===== src/rtl/darkmemarb_pkg.sv =====
// Shared types and constants for the darkriscv two-port to one-port memory arbiter.
// Supports data widths up to ARB_MAX_DW bits.
package darkmemarb_pkg;

  typedef enum logic [1:0] {
    IDLE   = 2'd0,
    BUSY_I = 2'd1,
    BUSY_D = 2'd2
  } arb_state_t;

  typedef enum logic {
    GNT_I = 1'b0,
    GNT_D = 1'b1
  } arb_gnt_t;

  localparam int ARB_CNT_W  = 16;
  localparam int ARB_MAX_DW = 256;

  // Returned to the requester when the slave never answers.
  localparam logic [ARB_MAX_DW-1:0] ARB_ABORT_DATA = '1;

  // The watchdog holds at its maximum value rather than wrapping.
  function automatic logic [ARB_CNT_W-1:0] sat_inc(input logic [ARB_CNT_W-1:0] v);
    return (v == '1) ? v : v + ARB_CNT_W'(1);
  endfunction

endpackage


===== src/rtl/darkmemarb_if.sv =====
// Bus bundle for darkmemarb: instruction port, data port and the shared memory port.
// The master side holds the core requesters and the memory slave; the arbiter uses the slave side.
interface darkmemarb_if #(
  parameter int AW = 32,
  parameter int DW = 32
);

  // Request/acknowledge: a requester raises its request (I_REQ, D_RD or D_WR) with a stable
  // address/command and holds it until the matching one-cycle ACK, where the data is valid.
  // The arbiter holds M_REQ and a stable command until the cycle after M_ACK (or an abort);
  // M_RDATA is sampled only while M_ACK=1 and M_ACK is ignored when no access is outstanding.
  logic            I_REQ;
  logic [AW-1:0]   I_ADDR;
  logic [DW-1:0]   I_DATA;
  logic            I_ACK;

  logic            D_RD;
  logic            D_WR;
  logic [DW/8-1:0] D_BE;
  logic [AW-1:0]   D_ADDR;
  logic [DW-1:0]   D_WDATA;
  logic [DW-1:0]   D_RDATA;
  logic            D_ACK;

  logic            M_REQ;
  logic            M_WE;
  logic [DW/8-1:0] M_BE;
  logic [AW-1:0]   M_ADDR;
  logic [DW-1:0]   M_WDATA;
  logic [DW-1:0]   M_RDATA;
  logic            M_ACK;

  logic            HLT;
  logic            ERR;

  modport master (
    output I_REQ, I_ADDR, D_RD, D_WR, D_BE, D_ADDR, D_WDATA, M_RDATA, M_ACK,
    input  I_DATA, I_ACK, D_RDATA, D_ACK, M_REQ, M_WE, M_BE, M_ADDR, M_WDATA, HLT, ERR
  );

  modport slave (
    input  I_REQ, I_ADDR, D_RD, D_WR, D_BE, D_ADDR, D_WDATA, M_RDATA, M_ACK,
    output I_DATA, I_ACK, D_RDATA, D_ACK, M_REQ, M_WE, M_BE, M_ADDR, M_WDATA, HLT, ERR
  );

endinterface


===== src/rtl/darkmemarb.sv =====
// Shares one external memory port between the darkriscv fetch and data ports, with
// alternating priority on ties, core stall generation and a slave-timeout watchdog.
module darkmemarb
  import darkmemarb_pkg::*;
#(
  parameter int AW  = 32,
  parameter int DW  = 32,
  parameter int TMO = 255
) (
  input  logic        CLK,
  input  logic        RES,
  darkmemarb_if.slave bus,
  output arb_state_t  dbg_state
);

  localparam logic [ARB_CNT_W-1:0] TMO_C = ARB_CNT_W'(TMO);

  arb_state_t      state, state_n;
  arb_gnt_t        last, last_n;
  logic [ARB_CNT_W-1:0] cnt, cnt_n, cnt_inc;

  logic            m_req, m_req_n;
  logic            m_we, m_we_n;
  logic [DW/8-1:0] m_be, m_be_n;
  logic [AW-1:0]   m_addr, m_addr_n;
  logic [DW-1:0]   m_wdata, m_wdata_n;

  logic            i_ack, i_ack_n;
  logic            d_ack, d_ack_n;
  logic [DW-1:0]   i_data, i_data_n;
  logic [DW-1:0]   d_rdata, d_rdata_n;
  logic            err, err_n;

  logic            d_req;
  logic            i_pend, d_pend;
  logic            grant_i;
  logic            done;
  logic [DW-1:0]   done_data;

  assign d_req = bus.D_RD | bus.D_WR;

  // A request seen alongside its own ACK is the access just finished, not a new one.
  assign i_pend  = bus.I_REQ & ~i_ack;
  assign d_pend  = d_req & ~d_ack;
  assign cnt_inc = sat_inc(cnt);

  always_comb begin
    state_n   = state;
    last_n    = last;
    cnt_n     = cnt;
    m_req_n   = m_req;
    m_we_n    = m_we;
    m_be_n    = m_be;
    m_addr_n  = m_addr;
    m_wdata_n = m_wdata;
    i_ack_n   = 1'b0;
    d_ack_n   = 1'b0;
    i_data_n  = i_data;
    d_rdata_n = d_rdata;
    err_n     = err;
    grant_i   = 1'b0;
    done      = 1'b0;
    done_data = bus.M_RDATA;

    case (state)
      IDLE: begin
        grant_i = i_pend & (~d_pend | (last == GNT_D));
        if (grant_i) begin
          state_n  = BUSY_I;
          last_n   = GNT_I;
          cnt_n    = '0;
          m_req_n  = 1'b1;
          m_we_n   = 1'b0;
          m_be_n   = '1;
          m_addr_n = bus.I_ADDR;
        end else if (d_pend) begin
          state_n   = BUSY_D;
          last_n    = GNT_D;
          cnt_n     = '0;
          m_req_n   = 1'b1;
          m_we_n    = bus.D_WR;
          m_be_n    = bus.D_BE;
          m_addr_n  = bus.D_ADDR;
          m_wdata_n = bus.D_WDATA;
        end
      end

      BUSY_I, BUSY_D: begin
        // A real acknowledge beats a watchdog expiry in the same cycle.
        if (bus.M_ACK) begin
          done      = 1'b1;
          done_data = bus.M_RDATA;
        end else if (cnt_inc == TMO_C) begin
          done      = 1'b1;
          done_data = ARB_ABORT_DATA[DW-1:0];
          err_n     = 1'b1;
          cnt_n     = cnt_inc;
        end else begin
          cnt_n = cnt_inc;
        end

        if (done) begin
          state_n = IDLE;
          m_req_n = 1'b0;
          if (state == BUSY_I) begin
            i_ack_n  = 1'b1;
            i_data_n = done_data;
          end else begin
            d_ack_n   = 1'b1;
            d_rdata_n = done_data;
          end
        end
      end

      default: begin
        state_n = IDLE;
        m_req_n = 1'b0;
      end
    endcase
  end

  always_ff @(posedge CLK) begin
    if (!RES) begin
      state   <= IDLE;
      last    <= GNT_D;
      cnt     <= '0;
      m_req   <= 1'b0;
      m_we    <= 1'b0;
      m_be    <= '0;
      m_addr  <= '0;
      m_wdata <= '0;
      i_ack   <= 1'b0;
      d_ack   <= 1'b0;
      i_data  <= '0;
      d_rdata <= '0;
      err     <= 1'b0;
    end else begin
      state   <= state_n;
      last    <= last_n;
      cnt     <= cnt_n;
      m_req   <= m_req_n;
      m_we    <= m_we_n;
      m_be    <= m_be_n;
      m_addr  <= m_addr_n;
      m_wdata <= m_wdata_n;
      i_ack   <= i_ack_n;
      d_ack   <= d_ack_n;
      i_data  <= i_data_n;
      d_rdata <= d_rdata_n;
      err     <= err_n;
    end
  end

  assign bus.M_REQ   = m_req;
  assign bus.M_WE    = m_we;
  assign bus.M_BE    = m_be;
  assign bus.M_ADDR  = m_addr;
  assign bus.M_WDATA = m_wdata;
  assign bus.I_ACK   = i_ack;
  assign bus.I_DATA  = i_data;
  assign bus.D_ACK   = d_ack;
  assign bus.D_RDATA = d_rdata;
  assign bus.ERR     = err;
  assign bus.HLT     = i_pend | d_pend;
  assign dbg_state   = state;

endmodule


===== src/flat_wrapper.sv =====
// flat-port wrapper written by rule: the top's interface ports become plain ports
module darkmemarb_flat import darkmemarb_pkg::*;
#(
  parameter int AW  = 32,
  parameter int DW  = 32,
  parameter int TMO = 255
)
  (CLK, RES, dbg_state, bus_I_REQ, bus_I_ADDR, bus_D_RD, bus_D_WR, bus_D_BE, bus_D_ADDR, bus_D_WDATA, bus_M_RDATA, bus_M_ACK, bus_I_DATA, bus_I_ACK, bus_D_RDATA, bus_D_ACK, bus_M_REQ, bus_M_WE, bus_M_BE, bus_M_ADDR, bus_M_WDATA, bus_HLT, bus_ERR);
  darkmemarb_if #(.AW(AW), .DW(DW)) bus_i ();
  input  logic CLK;
  input  logic RES;
  output arb_state_t dbg_state;
  input wire logic [$bits(bus_i.I_REQ)-1:0] bus_I_REQ;
  input wire logic [$bits(bus_i.I_ADDR)-1:0] bus_I_ADDR;
  input wire logic [$bits(bus_i.D_RD)-1:0] bus_D_RD;
  input wire logic [$bits(bus_i.D_WR)-1:0] bus_D_WR;
  input wire logic [$bits(bus_i.D_BE)-1:0] bus_D_BE;
  input wire logic [$bits(bus_i.D_ADDR)-1:0] bus_D_ADDR;
  input wire logic [$bits(bus_i.D_WDATA)-1:0] bus_D_WDATA;
  input wire logic [$bits(bus_i.M_RDATA)-1:0] bus_M_RDATA;
  input wire logic [$bits(bus_i.M_ACK)-1:0] bus_M_ACK;
  output wire logic [$bits(bus_i.I_DATA)-1:0] bus_I_DATA;
  output wire logic [$bits(bus_i.I_ACK)-1:0] bus_I_ACK;
  output wire logic [$bits(bus_i.D_RDATA)-1:0] bus_D_RDATA;
  output wire logic [$bits(bus_i.D_ACK)-1:0] bus_D_ACK;
  output wire logic [$bits(bus_i.M_REQ)-1:0] bus_M_REQ;
  output wire logic [$bits(bus_i.M_WE)-1:0] bus_M_WE;
  output wire logic [$bits(bus_i.M_BE)-1:0] bus_M_BE;
  output wire logic [$bits(bus_i.M_ADDR)-1:0] bus_M_ADDR;
  output wire logic [$bits(bus_i.M_WDATA)-1:0] bus_M_WDATA;
  output wire logic [$bits(bus_i.HLT)-1:0] bus_HLT;
  output wire logic [$bits(bus_i.ERR)-1:0] bus_ERR;
  assign bus_i.I_REQ = bus_I_REQ;
  assign bus_i.I_ADDR = bus_I_ADDR;
  assign bus_i.D_RD = bus_D_RD;
  assign bus_i.D_WR = bus_D_WR;
  assign bus_i.D_BE = bus_D_BE;
  assign bus_i.D_ADDR = bus_D_ADDR;
  assign bus_i.D_WDATA = bus_D_WDATA;
  assign bus_i.M_RDATA = bus_M_RDATA;
  assign bus_i.M_ACK = bus_M_ACK;
  assign bus_I_DATA = bus_i.I_DATA;
  assign bus_I_ACK = bus_i.I_ACK;
  assign bus_D_RDATA = bus_i.D_RDATA;
  assign bus_D_ACK = bus_i.D_ACK;
  assign bus_M_REQ = bus_i.M_REQ;
  assign bus_M_WE = bus_i.M_WE;
  assign bus_M_BE = bus_i.M_BE;
  assign bus_M_ADDR = bus_i.M_ADDR;
  assign bus_M_WDATA = bus_i.M_WDATA;
  assign bus_HLT = bus_i.HLT;
  assign bus_ERR = bus_i.ERR;
  darkmemarb #(.AW(AW), .DW(DW), .TMO(TMO)) u_core (.CLK(CLK), .RES(RES), .bus(bus_i), .dbg_state(dbg_state));
endmodule

===== config.mk =====
export PLATFORM = asap7
export DESIGN_NAME = darkmemarb_flat
export DESIGN_NICKNAME = d
export VERILOG_FILES = /design/src/rtl/darkmemarb_pkg.sv /design/src/rtl/darkmemarb_if.sv /design/src/rtl/darkmemarb.sv /design/src/flat_wrapper.sv
export SDC_FILE = /design/constraint.sdc
export NUM_CORES = 1
export LEC_CHECK = 0
export ABC_AREA = 1
export CORE_MARGIN = 1.5
export CORE_UTILIZATION = 50
export CORNER = BC
export CTS_BUF_LIST = BUFx16f_ASAP7_75t_R
export CTS_CLUSTER_DIAMETER = 30
export DETAILED_ROUTE_END_ITERATION = 12
export DONT_BUFFER_PORTS = 1
export GPL_TIMING_DRIVEN = 0
export PLACE_DENSITY_LB_ADDON = 0.3
export SYNTH_ARGS = -nofsm -noshare
export SYNTH_HDL_FRONTEND = slang
export SYNTH_SLANG_ARGS = --single-unit

===== constraint.sdc =====
# times in ps, capacitances in fF
create_clock -name CLK -period 330 [get_ports CLK]
set_input_delay 66 -clock CLK [delete_from_list [all_inputs] [get_ports CLK]]
set_output_delay 66 -clock CLK [all_outputs]
set_load 1 [all_outputs]

### After elaboration in Yosys (flattened, before gate mapping)

Cells that the tools add are included.

* input port bits: 138
* register bits after elaboration: 156
* logic and storage cells: 72
* output and inout port bits: 140

* reductions and logical operators: 12
* multiplexer cells: 27
* equality and inequality tests: 7
* bitwise logic cells: 12
* $add $sub $neg: 1

Operators by type and width (count)
* $mux W32: 4
* $mux W16: 4
* $pmux W16 S2: 1
* $reduce_and A3 Y1: 6
* $add A16 B1 Y16 const B: 1
* $eq A16 B16 Y1 const B: 1
* $eq A16 B8 Y1 const B: 1
* $mux W1: 11
* $mux W4: 2
* $mux W2: 3
* $not A1 Y1: 6
* $pmux W2 S2: 1
* $reduce_and A2 Y1: 2
* $reduce_bool A2 Y1: 2
* $and A1 B1 Y1: 3
* $ne A3 B1 Y1 const B: 1
* $or A1 B1 Y1: 3
* $eq A2 B1 Y1 const B: 1
* $eq A2 B2 Y1 const B: 1
* $logic_not A2 Y1: 1
* $ne A2 B1 Y1 const B: 1
* $ne A2 B2 Y1 const B: 1
* $pmux W1 S2: 1
* $reduce_or A2 Y1: 1

### Logic depth before layout (Yosys ltp)

* word-level depth: 8
* depth in mapped cells: 13
* mapped depth without buffers: 12

### Worst setup path after synthesis

OpenSTA, ideal clock, no wires.

* kind: reg2reg
* start point: register u_core.cnt[0]
* end point: register u_core.i_data[0] (netlist: u_core.bus.I_DATA[0])
* stages on the path, launching flop included: 12
* arrival time: 243.8 ps
* required time: 317.5 ps
* path slack: 73.6 ps
* cell sequence: DFFHQNx1 NOR2x2 NAND2x2 NOR2x2 XOR2x2 NAND2x1 NOR2x1 NAND2x1 OAI21x1 NAND2x2 BUFx6f AOI211x1

* word-level cells in the longest chain between the ends: 7
* elaborated cells between the ends (all ways): 10

Ends and longest elaborated chain
* start, declared: line darkmemarb.sv:20 `logic [ARB_CNT_W-1:0] cnt, cnt_n, cnt_inc;`
* start signal, assigned: line darkmemarb.sv:140 `cnt <= cnt_n;`
* $add A16 B1 Y16 / $eq A16 B16 Y1 (equally long branches): line darkmemarb_pkg.sv:24 `return (v == '1) ? v : v + ARB_CNT_W'(1);`
* $mux W16 *: line darkmemarb_pkg.sv:24
* $eq A16 B8 Y1 *: line darkmemarb.sv:93 `end else if (cnt_inc == TMO_C) begin`
* $mux W1: line darkmemarb.sv:93
* $mux W1: line darkmemarb.sv:90 `if (bus.M_ACK) begin`
* $mux W1: line darkmemarb.sv:65 `case (state)`
* $reduce_and A3 Y1 (no line)
* end signal, assigned: line darkmemarb.sv:148 `i_data <= i_data_n;`
* end, declared: line darkmemarb.sv:30 `logic [DW-1:0] i_data, i_data_n;`

Mark *: on every way between the ends. The rest lies on a longest branch, timed or not. The select of a mux whose other input is x is not followed.
A chain may end at the register's enable or synchronous reset.

### Final worst setup path

* start point: register u_core.cnt[0]
* end point: register u_core.i_data[12] (netlist: u_core.bus.I_DATA[12])

Same word-level chain as after synthesis.

==> impl_metrics.json <==
{
  "status": "finished, final reports clean",
  "swShare_pct": 29.2,
  "io_buffers": 0,
  "route.m4.wl_um": 416,
  "hold_slack_ps": 16.3,
  "num_rows": 55,
  "drive_above_1_share_pct": 33.3,
  "nets": 1062,
  "leakage_nw": 71.8,
  "synth.distinct_cells": 23,
  "grt_max_degree": 17,
  "cts_buffers": 17,
  "wl_m2_mm": 1.03,
  "grt_pass1_vias": 7094,
  "ys_ff_latch": 156,
  "critPathMaxFanout": 10,
  "setup_tns_ps": 0,
  "drv_slew": 0,
  "relSlewSlack_pct": 83.2,
  "finalSetupViolCount": 0,
  "die_y_um": 18.0,
  "io_pins": 278,
  "min_period_ps": 294,
  "die_width_um": 18.0,
  "m3WireLength_mm": 1.13,
  "diodes": 0,
  "postCtsSetupBuffers": 0,
  "viasPerCell": 7.46,
  "cts_sinks": 156,
  "clkTransAtPathRegs_ps": 10,
  "hold_viol": 0,
  "p_total_mw": 2.23,
  "fillers": 1133,
  "grt_use_total_pct": 9.91,
  "synth_ff_type": "DFFHQNx1",
  "wirelength_mm": 2.75,
  "num_vias": 7815,
  "cts_buffer_depth": 2,
  "hold_class": "primary input to flop",
  "async_reset_ff_share_pct": 0,
  "drc": 0,
  "place_area_um2": 115,
  "drt-initial-drc-count": 119,
  "clockPowerShare_pct": 40.8,
  "post-route-period-util_pct": 89.0,
  "netlist_instances": 905,
  "dieArea_um2": 323,
  "max_slew.worst_pin.slew_ps": 53.7,
  "grt_first_pass_wirelength_mm": 4.05,
  "critical_path_class": "flop to flop",
  "start_util_pct": 50.5,
  "dpl.hpwl_mm": 2.14,
  "htreeDepth": 4,
  "yosys-top-cells-count": "INVx1, DFFHQNx1, OA21x2",
  "syn_nets": 1043,
  "register_area_um2": 45.5,
  "finClkSkew_ps": 11.5,
  "synth-warning-count": 1,
  "cellPowerDensity_nw_per_um2": 18000,
  "place_congestion": 0.562,
  "ir_drop_v": 0.00764,
  "tritoncts": "built",
  "yosysMostFrequentCell": "INVx1",
  "internal_power_mw": 1.58,
  "stdcell_area_um2": 124,
  "multi_input_area_um2": 52.6,
  "critPathArrivalTime_ps": 328,
  "area_growth_pct": 10.2,
  "grt-ovfl-total": 0,
  "comb_power_share_pct": 19.9,
  "insertion_delay_ps": 53,
  "synth-seq-area-share_pct": 40.6,
  "hold_buffers": 0,
  "max_freq_mhz": 3400,
  "post_cts_resized": 0,
  "seq_power_share_pct": 39.4,
  "synth.largest_area_cell": "DFFHQNx1",
  "dr.pass1.iters": 3,
  "endpoint_kind": "flop",
  "postRouteAntennaNets": 0,
  "rsz0062_at_grt": "false",
  "cp_data_required_time_ps": 364,
  "clockRootBuffer": "BUFx16f",
  "mappedNetlistArea_um2": 112,
  "yosysTopAreaCellShare_pct": 40.6,
  "topRoutingLayerUsed": "M5",
  "coreArea_um2": 222,
  "switching_power_mw": 0.650,
  "crit_path_start_kind": "flop",
  "synthTopCellsByArea": "DFFHQNx1, OA21x2, AOI211x1",
  "wl_per_cell_um": 2.63,
  "cap_violations": 0,
  "postSynthAreaPerCell_um2": 0.124
}
==> registers in the layout, indices dropped and copies added (netlist names) <==
name	cells
u_core.bus.D_RDATA	32
u_core.bus.I_DATA	32
u_core.bus.M_ADDR	32
u_core.bus.M_WDATA	32
u_core.cnt	16
u_core.bus.M_BE	4
u_core.dbg_state	2
u_core.bus.D_ACK	1
u_core.bus.ERR	1
u_core.bus.I_ACK	1
u_core.bus.M_REQ	1
u_core.bus.M_WE	1
u_core.last	1
==> critical path, cell delays in order (launching register included) <==
cell and delay, ps:
DFFHQNx1 53, NOR2x2 27, NAND2x2 21, NOR2x2 21, NAND2x2 28, OAI21x1 17
NOR2x1 11, NAND2x1 10, OAI21x1 23, NAND2x2 20, BUFx6f 22, AOI211x1 12
==> power groups by stage <==
stage	logic, mW	clock network (mW)	registers (mW)
2_1_floorplan	0.388	0	0.894
3_3_place_gp	0.442	0	0.898
3_5_place_dp	0.444	0	0.898
4_1_cts	0.446	0.910	0.878
5_1_grt	0.465	0.935	0.880
6_report	0.442	0.908	0.877
==> metrics by stage <==
stage | setup WS [ps] | std cells | util (%)
final | 36.3 | 1047 | 55.6
after global routing | 28.7 | 1047 | 55.6
after CTS | 42.9 | 1047 | 55.6
after detailed placement | 50.7 | 1015 | 51.9
after global placement | 49.6 | 1015 | 51.9
after floorplan | 73.6 | 905 | -
==> layout by cell type (no fill, tap or decap), drive strengths merged <==
cell type / synthesis / routed
NAND2: 29 / 29
AOI21: 13 / 13
OAI22: 2 / 2
NAND3: 4 / 4
XOR2: 5 / 5
AOI211: 64 / 64
INV: 204 / 213
AO21: 45 / 45
OAI21: 6 / 6
AND3: 33 / 33
AO22: 7 / 7
OA21: 143 / 143
DFFHQN: 156 / 156
AND4: 32 / 32
BUF: 63 / 81
OR4: 2 / 2
CKINVDC: 0 / 5
AND2: 61 / 61
NOR2: 34 / 34
NOR3: 2 / 2
==> final timing paths <==
kind / start / endpoint / slack (ps) / cells after the start
hold reg to reg: u_core.bus.ERR / u_core.bus.ERR / 37 / 1
setup reg to reg: u_core.cnt[0] / u_core.bus.I_DATA[12] / 36 / 11
setup / recovery: u_core.cnt[0] / u_core.bus.I_DATA[12] / 36 / 11
hold / removal: bus_D_WDATA[27] / u_core.bus.M_WDATA[27] / 16 / 1
==> cells by family (layout without fill, tap and decap cells) <==
family,after synthesis,after routing,share of synthesized area (%)
buffers and inverters,267,299,12.5
flip-flops,156,156,40.6
XOR/XNOR,5,5,0.715
AND/OR/NAND/NOR,197,197,16.6
AO/OA/AOI/OAI,280,280,29.6
==> final cells by class <==
class | instances | area share [%]
Multi-Input combinational cell | 482 | 42.5
Inverter | 204 | 7.22
Sequential cell | 156 | 36.8
Tap cell | 110 | 2.59
Clock inverter | 14 | 2.03
Buffer | 63 | 4.14
Clock buffer | 18 | 4.67
==> routing by layer <==
metal | vias up | GRT usage, %
M1 | 2957 | -
M2 | 4105 | 22.3
M3 | 603 | 17.2
M4 | 150 | 5.84
M5 | 0 | 3.80
M6 | 0 | 0
M7 | - | 0
Note: power is estimated with default switching activity, not from simulation.
